File: src/rtl/alu_seq_if.sv
// Controller-to-ALU bus for alu_seq: operand/opcode request plus registered result,
// flags and the start/busy/done handshake.
interface alu_seq_if #(
  parameter int unsigned WIDTH = 8
);
  logic             start;
  logic [WIDTH-1:0] a;
  logic [WIDTH-1:0] b;
  logic [2:0]       sel;
  logic [WIDTH-1:0] result;
  logic             carry_out;
  logic             zero;
  logic             overflow;
  logic             busy;
  logic             done;

  modport master (
    output start, a, b, sel,
    input  result, carry_out, zero, overflow, busy, done
  );

  modport slave (
    input  start, a, b, sel,
    output result, carry_out, zero, overflow, busy, done
  );
endinterface

File: src/rtl/alu_seq.sv
// Registered multi-cycle ALU: single-cycle add/sub/logic/shift ops and a WIDTH-cycle
// shift-add multiply, with status flags and a start/busy/done handshake.
module alu_seq #(
  parameter int unsigned WIDTH = 8
) (
  input  logic        clk,
  input  logic        rst_n,
  alu_seq_if.slave    bus
);

  localparam int unsigned CntW = (WIDTH > 1) ? $clog2(WIDTH) : 1;

  typedef enum logic [1:0] {StIdle, StMul, StDone} state_e;

  state_e             state_q, state_d;
  logic [CntW-1:0]    cnt_q, cnt_d;
  logic [2*WIDTH-1:0] acc_q, acc_d;
  logic [2*WIDTH-1:0] mcand_q, mcand_d;
  logic [WIDTH-1:0]   mplier_q, mplier_d;
  logic [WIDTH-1:0]   result_q, result_d;
  logic               carry_q, carry_d;
  logic               zero_q, zero_d;
  logic               ovf_q, ovf_d;

  logic [WIDTH:0]     sum, diff;
  logic [WIDTH-1:0]   alu_res;
  logic               alu_c, alu_v;
  logic [2*WIDTH-1:0] acc_next;

  assign sum  = {1'b0, bus.a} + {1'b0, bus.b};
  assign diff = {1'b0, bus.a} - {1'b0, bus.b};

  // Single-cycle ops evaluated straight from the bus so they land on the capture edge.
  always_comb begin
    alu_res = '0;
    alu_c   = 1'b0;
    alu_v   = 1'b0;
    case (bus.sel)
      3'b000: begin
        alu_res = sum[WIDTH-1:0];
        alu_c   = sum[WIDTH];
        alu_v   = (bus.a[WIDTH-1] == bus.b[WIDTH-1]) && (sum[WIDTH-1] != bus.a[WIDTH-1]);
      end
      3'b001: begin
        alu_res = diff[WIDTH-1:0];
        alu_c   = diff[WIDTH];
        alu_v   = (bus.a[WIDTH-1] != bus.b[WIDTH-1]) && (diff[WIDTH-1] != bus.a[WIDTH-1]);
      end
      3'b010: alu_res = bus.a & bus.b;
      3'b011: alu_res = bus.a | bus.b;
      3'b100: alu_res = bus.a ^ bus.b;
      3'b101: {alu_c, alu_res} = {bus.a, 1'b0};
      3'b110: {alu_res, alu_c} = {1'b0, bus.a};
      default: ;
    endcase
  end

  always_comb begin
    state_d  = state_q;
    cnt_d    = cnt_q;
    acc_d    = acc_q;
    mcand_d  = mcand_q;
    mplier_d = mplier_q;
    result_d = result_q;
    carry_d  = carry_q;
    zero_d   = zero_q;
    ovf_d    = ovf_q;
    acc_next = mplier_q[0] ? (acc_q + mcand_q) : acc_q;

    unique case (state_q)
      StIdle: begin
        if (bus.start) begin
          if (bus.sel == 3'b111) begin
            state_d  = StMul;
            cnt_d    = '0;
            acc_d    = '0;
            mcand_d  = {{WIDTH{1'b0}}, bus.a};
            mplier_d = bus.b;
          end else begin
            state_d  = StDone;
            result_d = alu_res;
            carry_d  = alu_c;
            ovf_d    = alu_v;
            zero_d   = (alu_res == '0);
          end
        end
      end
      StMul: begin
        acc_d    = acc_next;
        mcand_d  = mcand_q << 1;
        mplier_d = mplier_q >> 1;
        cnt_d    = cnt_q + CntW'(1);
        if (cnt_q == CntW'(WIDTH - 1)) begin
          state_d  = StDone;
          result_d = acc_next[WIDTH-1:0];
          carry_d  = |acc_next[2*WIDTH-1:WIDTH];
          ovf_d    = 1'b0;
          zero_d   = (acc_next[WIDTH-1:0] == '0);
        end
      end
      StDone:  state_d = StIdle;
      default: state_d = StIdle;
    endcase
  end

  always_ff @(posedge clk or negedge rst_n) begin
    if (!rst_n) begin
      state_q  <= StIdle;
      cnt_q    <= '0;
      acc_q    <= '0;
      mcand_q  <= '0;
      mplier_q <= '0;
      result_q <= '0;
      carry_q  <= 1'b0;
      zero_q   <= 1'b0;
      ovf_q    <= 1'b0;
    end else begin
      state_q  <= state_d;
      cnt_q    <= cnt_d;
      acc_q    <= acc_d;
      mcand_q  <= mcand_d;
      mplier_q <= mplier_d;
      result_q <= result_d;
      carry_q  <= carry_d;
      zero_q   <= zero_d;
      ovf_q    <= ovf_d;
    end
  end

  assign bus.result    = result_q;
  assign bus.carry_out = carry_q;
  assign bus.zero      = zero_q;
  assign bus.overflow  = ovf_q;
  assign bus.busy      = (state_q == StMul);
  assign bus.done      = (state_q == StDone);

endmodule

File: src/flat_wrapper.sv
// flat-port wrapper written by rule: the top's interface ports become plain ports
module alu_seq_flat 
#(
  parameter int unsigned WIDTH = 8
)
  (clk, rst_n, bus_start, bus_a, bus_b, bus_sel, bus_result, bus_carry_out, bus_zero, bus_overflow, bus_busy, bus_done);
  alu_seq_if #(.WIDTH(WIDTH)) bus_i ();
  input  logic clk;
  input  logic rst_n;
  input wire logic [$bits(bus_i.start)-1:0] bus_start;
  input wire logic [$bits(bus_i.a)-1:0] bus_a;
  input wire logic [$bits(bus_i.b)-1:0] bus_b;
  input wire logic [$bits(bus_i.sel)-1:0] bus_sel;
  output wire logic [$bits(bus_i.result)-1:0] bus_result;
  output wire logic [$bits(bus_i.carry_out)-1:0] bus_carry_out;
  output wire logic [$bits(bus_i.zero)-1:0] bus_zero;
  output wire logic [$bits(bus_i.overflow)-1:0] bus_overflow;
  output wire logic [$bits(bus_i.busy)-1:0] bus_busy;
  output wire logic [$bits(bus_i.done)-1:0] bus_done;
  assign bus_i.start = bus_start;
  assign bus_i.a = bus_a;
  assign bus_i.b = bus_b;
  assign bus_i.sel = bus_sel;
  assign bus_result = bus_i.result;
  assign bus_carry_out = bus_i.carry_out;
  assign bus_zero = bus_i.zero;
  assign bus_overflow = bus_i.overflow;
  assign bus_busy = bus_i.busy;
  assign bus_done = bus_i.done;
  alu_seq #(.WIDTH(WIDTH)) u_core (.clk(clk), .rst_n(rst_n), .bus(bus_i));
endmodule
File: config.mk
export PLATFORM = asap7
export DESIGN_NAME = alu_seq_flat
export DESIGN_NICKNAME = d
export VERILOG_FILES = /design/src/rtl/alu_seq_if.sv /design/src/rtl/alu_seq.sv /design/src/flat_wrapper.sv
export SDC_FILE = /design/constraint.sdc
export NUM_CORES = 1
export LEC_CHECK = 0
export ABC_CLOCK_PERIOD_IN_PS = 567
export CAP_MARGIN = 10
export CELL_PAD_IN_SITES_DETAIL_PLACEMENT = 1
export CELL_PAD_IN_SITES_GLOBAL_PLACEMENT = 2
export CORE_ASPECT_RATIO = 0.75
export CORE_MARGIN = 1
export CORE_UTILIZATION = 39
export CORNER = WC
export CTS_CLUSTER_DIAMETER = 50
export DETAILED_ROUTE_END_ITERATION = 6
export DONT_BUFFER_PORTS = 1
export GPL_TIMING_DRIVEN = 0
export PLACE_DENSITY_LB_ADDON = 0.15
export SYNTH_ARGS = -nofsm -noshare
export SYNTH_HDL_FRONTEND = slang
export SYNTH_SLANG_ARGS = --single-unit
File: constraint.sdc
# times in ps, capacitances in fF
create_clock -name clk -period 567 [get_ports clk]
set_input_delay 28.35 -clock clk [delete_from_list [all_inputs] [get_ports clk]]
set_output_delay 28.35 -clock clk [all_outputs]
set_load 5 [all_outputs]
==> results of run 1 <==
[synth_stat cells (10+ instances only)]
cell	n	share of area (%)
AND2x2	25	2.7
AND3x1	23	2.5
AO21x1	31	3.4
AO221x1	12	2.2
AOI21x1	17	2.4
BUFx2	44	4.0
DFFASRHQNx1	56	26
INVx1	59	3.2
MAJx2	19	3.1
NAND2x1	41	4.4
NOR2x1	15	1.6
OA211x2	30	4.3
OA21x2	18	2.3
OA22x2	10	1.8
OAI21x1	32	4.6
OR2x2	19	2.1
OR3x1	32	3.5
OR4x1	13	1.6
XNOR2x2	22	4.4
XOR2x2	15	3.0
[stage by stage]
stage | std cells | instance area, um^2
after floorplan | 681 | 83.4
after global routing | 831 | 91.4
after global placement | 771 | 86.0
after CTS | 810 | 89.4
final | 831 | 91.4
after detailed placement | 771 | 86.0
[layout make-up]
type | count | area (um^2) | area share [%]
clock inverter | 3 | 0.335 | 0.367
clock buffer | 5 | 0.510 | 0.558
inverter | 59 | 2.61 | 2.86
tie | 56 | 2.45 | 2.68
buffer | 58 | 5.09 | 5.57
multi-input combinational | 449 | 52.2 | 57.1
tap | 90 | 2.62 | 2.87
timing repair buffer | 55 | 4.36 | 4.77
sequential | 56 | 21.2 | 23.2
[cell families (layout without fill, tap and decap cells)]
logic type               after synthesis  after routing  share of synthesized area [%]
buffers and inverters                120            180                           9.40
AO/OA/AOI/OAI                        189            189                           28.9
XOR/XNOR                              42             42                           8.41
AND/OR/NAND/NOR                      194            194                           22.6
other                                  1             56                         0.0540
flip-flops                            56             56                           26.2
adder cells (fa/ha/maj)               24             24                           4.34
[worst paths after layout]
path,cells past startpoint,slack [ps],startpoint,endpoint
min in group asynchronous,4,12,rst_n,u_core.bus.overflow$_DFFE_PN0P_
max in group asynchronous,4,492,rst_n,u_core.mcand_q[5]$_DFFE_PN0P_
worst max-delay path,9,-20,u_core.mcand_q[10]$_DFFE_PN0P_,u_core.bus.carry_out$_DFFE_PN0P_
worst min register to register,1,83,u_core.mplier_q[5]$_DFFE_PN0P_,u_core.mplier_q[4]$_DFFE_PN0P_
worst max register to register,9,-20,u_core.mcand_q[10]$_DFFE_PN0P_,u_core.bus.carry_out$_DFFE_PN0P_
worst min-delay path,4,7,bus_a[0],u_core.mcand_q[0]$_DFFE_PN0P_
[power by group through the flow]
stage | clock, mW | sequential [mW] | combinational (mW)
2_1_floorplan | 0 | 0.179 | 0.482
3_3_place_gp | 0 | 0.186 | 0.540
3_5_place_dp | 0 | 0.186 | 0.545
4_1_cts | 0.0507 | 0.179 | 0.574
5_1_grt | 0.0535 | 0.183 | 0.629
6_report | 0.0498 | 0.180 | 0.601
[layer usage]
layer  GRT usage (%)  vias up  share of wire, %
M7                 0        -                 0
M1                 -     2366                 -
M6                 0        0                 0
M4              1.97       33               7.6
M5              1.50        0               1.5
M2              27.9     3803                48
M3              17.0      384                43
[critical path: cells and delay by family (launching register included)]
family,cells,cell delay [ps]
xor gates and xnor gates,2,96
DFF,1,102
and+or+nand+nor,4,261
buffers and inverters,1,37
AOI/OAI and AO/OA,2,84
[timing repair]
item | CTS | global route
pin swaps | 12 | 24
hold buffers | 12 | 0
endpoints found under the hold margin | 60 | 0
setup buffers | 19 | 24
endpoints found under the setup margin | 15 | 7
[cell usage in the layout (no fill, tap or decap), types with 19 or more instances in the layout]
| cell type | instances |
|---|---|
| AND2x2 | 25 |
| AND3x1 | 23 |
| AO21x1 | 31 |
| BUFx2 | 81 |
| DFFASRHQNx1 | 56 |
| INVx1 | 57 |
| MAJx2 | 19 |
| NAND2x1 | 40 |
| OA211x2 | 30 |
| OAI21x1 | 32 |
| OR2x2 | 19 |
| OR3x1 | 32 |
| TIEHIx1 | 56 |
| XNOR2x2 | 22 |
[flip-flops by register name, indices dropped and copies added (netlist names)]
signal and count:
u_core.bus.overflow 1, u_core.cnt_q 3, u_core.bus.zero 1, u_core.bus.carry_out 1
u_core.state_q 2, u_core.mplier_q 8, u_core.acc_q 16, u_core.bus.result 8
u_core.mcand_q 16
==> results.yml, run 1 <==
drt:
  routed-wl-m3_um: 936
  drt_iter0_markers: 153
  drc_errors: 0
  postRouteAntennaNets: 0
  wl_per_cell_um: 2.63
  vias_per_cell: 7.93
  vias: 6586
  wirelength_mm: 2.19
  wl_m2_mm: 1.05
  drtPass1Iterations: 4
  wl_m4_um: 167
final_layout:
  fillers: 1353
  post-route-util_pct: 45.4
  syn_to_final_growth_pct: 12.9
  drive_above_1_share_pct: 40.5
  nets: 767
  antenna_cells: 0
placement:
  routabilityCongestion: 0.573
  port_buffers: 0
  dpl.hpwl_mm: 1.66
  pre_cts_slack_ps: -44.4
cts:
  cts_sinks: 56
  root_buffer: "BUFx4"
  htreeDepth: 2
  clockBufferDepth: 2
  clkLatencyLatePin_ps: 92
  path_clk_slew_ps: 52
  numCtsBuffers: 5
  cts_tree: "done"
sta:
  period_needed_ps: 587
  setup_viol_count_final: 4
  max_freq_ghz: 1.70
  hold_slack_ps: 7.33
  tns_ps: -50.6
  tightest_slew_ps: 158
  slew_headroom_pct: 50.6
  fin_skew_ps: 7.94
  fin_ws_ps: -19.7
  finalHoldViolations: 0
  finalCritPeriodShare_pct: 103
  drv_slew: 0
  rsz0062_at_grt: "true"
floorplanning:
  core_um2: 201
  ios: 35
  die_w_um: 18.6
  dieArea_um2: 270
  initial_utilization_pct: 40.2
  chipHeight_um: 14.5
  num_rows: 45
yosys:
  syn-cell-area_um2: 80.9
  dominantRegCellSynth: "DFFASRHQNx1"
  async_flop_share_pct: 100
  yosysWarningCount: 1
  ys_types: 47
  avgSynthCellArea_um2: 0.129
  ys_seq_area_share_pct: 26.2
  ys_ff_latch: 56
  syn_inst: 626
power_and_ir_drop:
  power_frac_comb_pct: 72.3
  power_density_nw_per_um2: 9100
  p_seq_share_pct: 21.7
  internal_power_mw: 0.459
  switching_share_pct: 44.7
  p_total_mw: 0.831
  p_switching_mw: 0.372
  power.leakage_nw: 913
  ir_drop_mv: 4.93
  clkPwrFrac_pct: 6.0
outcome:
  status: "complete, but fails checks"
  violations: "negative setup slack"
critical_path:
  cp_common_cell: "OR4x1"
  start_kind: "flip-flop"
  cp_slowest_cell: "DFFASRHQNx1"
  worstPathMaxFanout: 4
  critical_path.max_stage_delay_ps: 102
  worstPathCellList: "BUFx6f, XNOR2x1, OR4x1, OR5x1, NAND2x2, AO21x1, XNOR2x2, OR4x1, OA31x2"
  worstPathArrival_ps: 675
  worst_setup_path_end_kind: "flip-flop"
  critPathRequiredTime_ps: 655
  path_class: "reg2reg"
grt:
  grt_max_degree: 57
  gr-total-overflow: 0
  groute.usage.overall_pct: 9.87
  grt_pass1_vias: 5854
  grt_pass1_wl_mm: 3.31
min_path:
  hold_class: "in2reg"
run:
  max_cap_viol_count: 0
Power figures use the tool's default switching activity.
==> run 2, diff against run 1 <==
- BUFFER_PORTS_ARGS: unset -> -buffer_cell BUFx3_ASAP7_75t_R
- CORE_UTILIZATION: 39 -> 38
- DONT_BUFFER_PORTS: 1 -> unset
- SKIP_LAST_GASP: unset -> 1
==> run 2 against run 1 <==
  * The run still ends with negative setup slack unresolved
  * Clock skew shrank 0.50 ps
  * Sequential share of layout area shrank 0.32 points
  * Hold slack gained 1.9 ps
  * Maximum frequency shrank 0.77%
  * Critical endpoint unchanged
  * Count of clock-buffer cells in the layout is the same
  * Cell count grew 1.7%
  * Clock power is essentially flat
==> results.yml, run 2 (synthesis results as in run 1) <==
final_layout:
  post-route-util_pct: 44.4
  reg_top3: "u_core.acc_q (16), u_core.mcand_q (16)"
  syn_to_final_growth_pct: 14.5
  antenna_cells: 0
  final_common_cell: "BUFx2"
  drive_above_1_share_pct: 41.0
  stdcell_count: 845
  nets: 779
  most-common-layout-cells: "BUFx2, INVx1, DFFASRHQNx1, TIEHIx1, NAND2x1"
cts:
  numCtsBuffers: 5
  htreeDepth: 2
  root_buffer: "BUFx4"
  cts_sinks: 56
  path_clk_slew_ps: 52
  cts_tree: "done"
  clockBufferDepth: 2
  clkLatencyLatePin_ps: 92
run:
  max_cap_viol_count: 0
power_and_ir_drop:
  power_density_nw_per_um2: 9030
  ir_drop_mv: 2.39
  power.leakage_nw: 940
floorplanning:
  chipHeight_um: 14.6
  dieArea_um2: 276
  initial_utilization_pct: 38.8
  ios: 35
  die_w_um: 18.9
  num_rows: 46
  core_um2: 209
drt:
  vias_per_cell: 7.95
  drc_errors: 0
  routed-wl-m3_um: 957
  drt_iter0_markers: 223
  drtPass1Iterations: 4
  wirelength_mm: 2.23
  wl_m2_mm: 1.07
  postRouteAntennaNets: 0
  wl_m4_um: 168
  wl_per_cell_um: 2.64
  vias: 6720
grt:
  grt_pass1_vias: 5901
  gr-total-overflow: 0
  grt_pass1_wl_mm: 3.32
  groute.usage.overall_pct: 9.67
  grt_max_degree: 57
critical_path:
  worstPathArrival_ps: 657
  worstPathMaxFanout: 3
  start_kind: "flip-flop"
  path_class: "reg2reg"
  critPathRequiredTime_ps: 633
  r2r_slack_ps: -24
  worst_setup_path_end_kind: "flip-flop"
outcome:
  status: "complete, but fails checks"
  violations: "negative setup slack"
sta:
  period_needed_ps: 591
  tightest_slew_ps: 114
  rsz0062_at_grt: "true"
  setup_viol_count_final: 4
  finalCritPeriodShare_pct: 104
  slew_headroom_pct: 64.3
  drv_slew: 0
  fin_ws_ps: -24.3
  max_freq_ghz: 1.69
  fin_skew_ps: 7.43
  finalHoldViolations: 0
placement:
  routabilityCongestion: 0.555
  port_buffers: 25
  dp.cells: 798
  pre_cts_slack_ps: -43.6
  dpl.hpwl_mm: 1.69
min_path:
  hold_class: "in2reg"
run 2: changes by cell type in the layout (fill, tap and decap cells not counted), sizes merged:
| cell | change |
|---|---|
| BUF | +12 |
run 2: layer usage:
| layer | part of all wire [%] | GRT usage [%] |
|---|---|---|
| M2 | 48 | 26.7 |
| M3 | 43 | 17.0 |
| M4 | 7.5 | 2.14 |
| M5 | 1.3 | 1.34 |
| M6 | 0 | 0 |
| M7 | 0 | 0 |
run 2: path summary, 6_finish.rpt:
kind,cells after the start,end,startpoint
worst max register to register,11,u_core.bus.carry_out$_DFFE_PN0P_,u_core.mcand_q[0]$_DFFE_PN0P_
max in group asynchronous,6,u_core.mcand_q[7]$_DFFE_PN0P_,rst_n
worst max-delay path,11,u_core.bus.carry_out$_DFFE_PN0P_,u_core.mcand_q[0]$_DFFE_PN0P_
worst min register to register,1,u_core.mplier_q[3]$_DFFE_PN0P_,u_core.mplier_q[4]$_DFFE_PN0P_
worst min-delay path,4,u_core.mplier_q[1]$_DFFE_PN0P_,bus_b[1]
min in group asynchronous,5,u_core.mcand_q[9]$_DFFE_PN0P_,rst_n
run 2: stage by stage:
stage | hold slack [ps] | TNS (ps) | total power, mW | cell area (um^2)
6_report | 9.18 | -52.4 | 0.837 | 92.7
5_1_grt | 7.20 | -148 | 0.870 | 92.7
4_1_cts | 5.60 | -69.4 | 0.825 | 91.2
3_5_place_dp | 84.1 | -135 | 0.751 | 88.2
3_3_place_gp | 82.4 | -118 | 0.744 | 88.2
2_1_floorplan | 0.102 | 0 | 0.661 | 83.4
run 2: final cells by class:
cell class / count / area (um^2)
Sequential cell: 56 / 21.2
Clock inverter: 3 / 0.335
Multi-Input combinational cell: 449 / 52.1
Tie cell: 56 / 2.45
Clock buffer: 5 / 0.510
Fill cell: 1357 / 116
Buffer: 61 / 5.16
Tap cell: 92 / 2.68
Inverter: 59 / 2.60
Timing Repair Buffer: 64 / 5.63
run 2: timing repair:
action | 4_1_cts | 5_1_grt
hold buffers | 2 | 3
hold endpoints to repair | 57 | 28
pin swaps | 11 | 7
endpoints found under the setup margin | 6 | 9
setup buffers | 25 | 7
gates resized for setup | 4 | 2
run 2: report_power, final:
group / leakage [nW] / switching, mW / internal, mW / total (mW)
clock network: 14.3 / 0.0339 / 0.0159 / 0.0498
registers: 128 / 0.0267 / 0.148 / 0.175
logic: 798 / 0.313 / 0.298 / 0.612
total: 940 / 0.374 / 0.462 / 0.837
run 2: worst max-delay path: stages (launching register included):
cell         delay (ps)
DFFASRHQNx1          95
BUFx3                37
NOR2x1               22
FAx1                 37
MAJx2                53
OA211x2              61
OR2x2                45
OA211x2              53
XNOR2x2              50
OR3x1                33
AO21x1               35
OA31x2               43
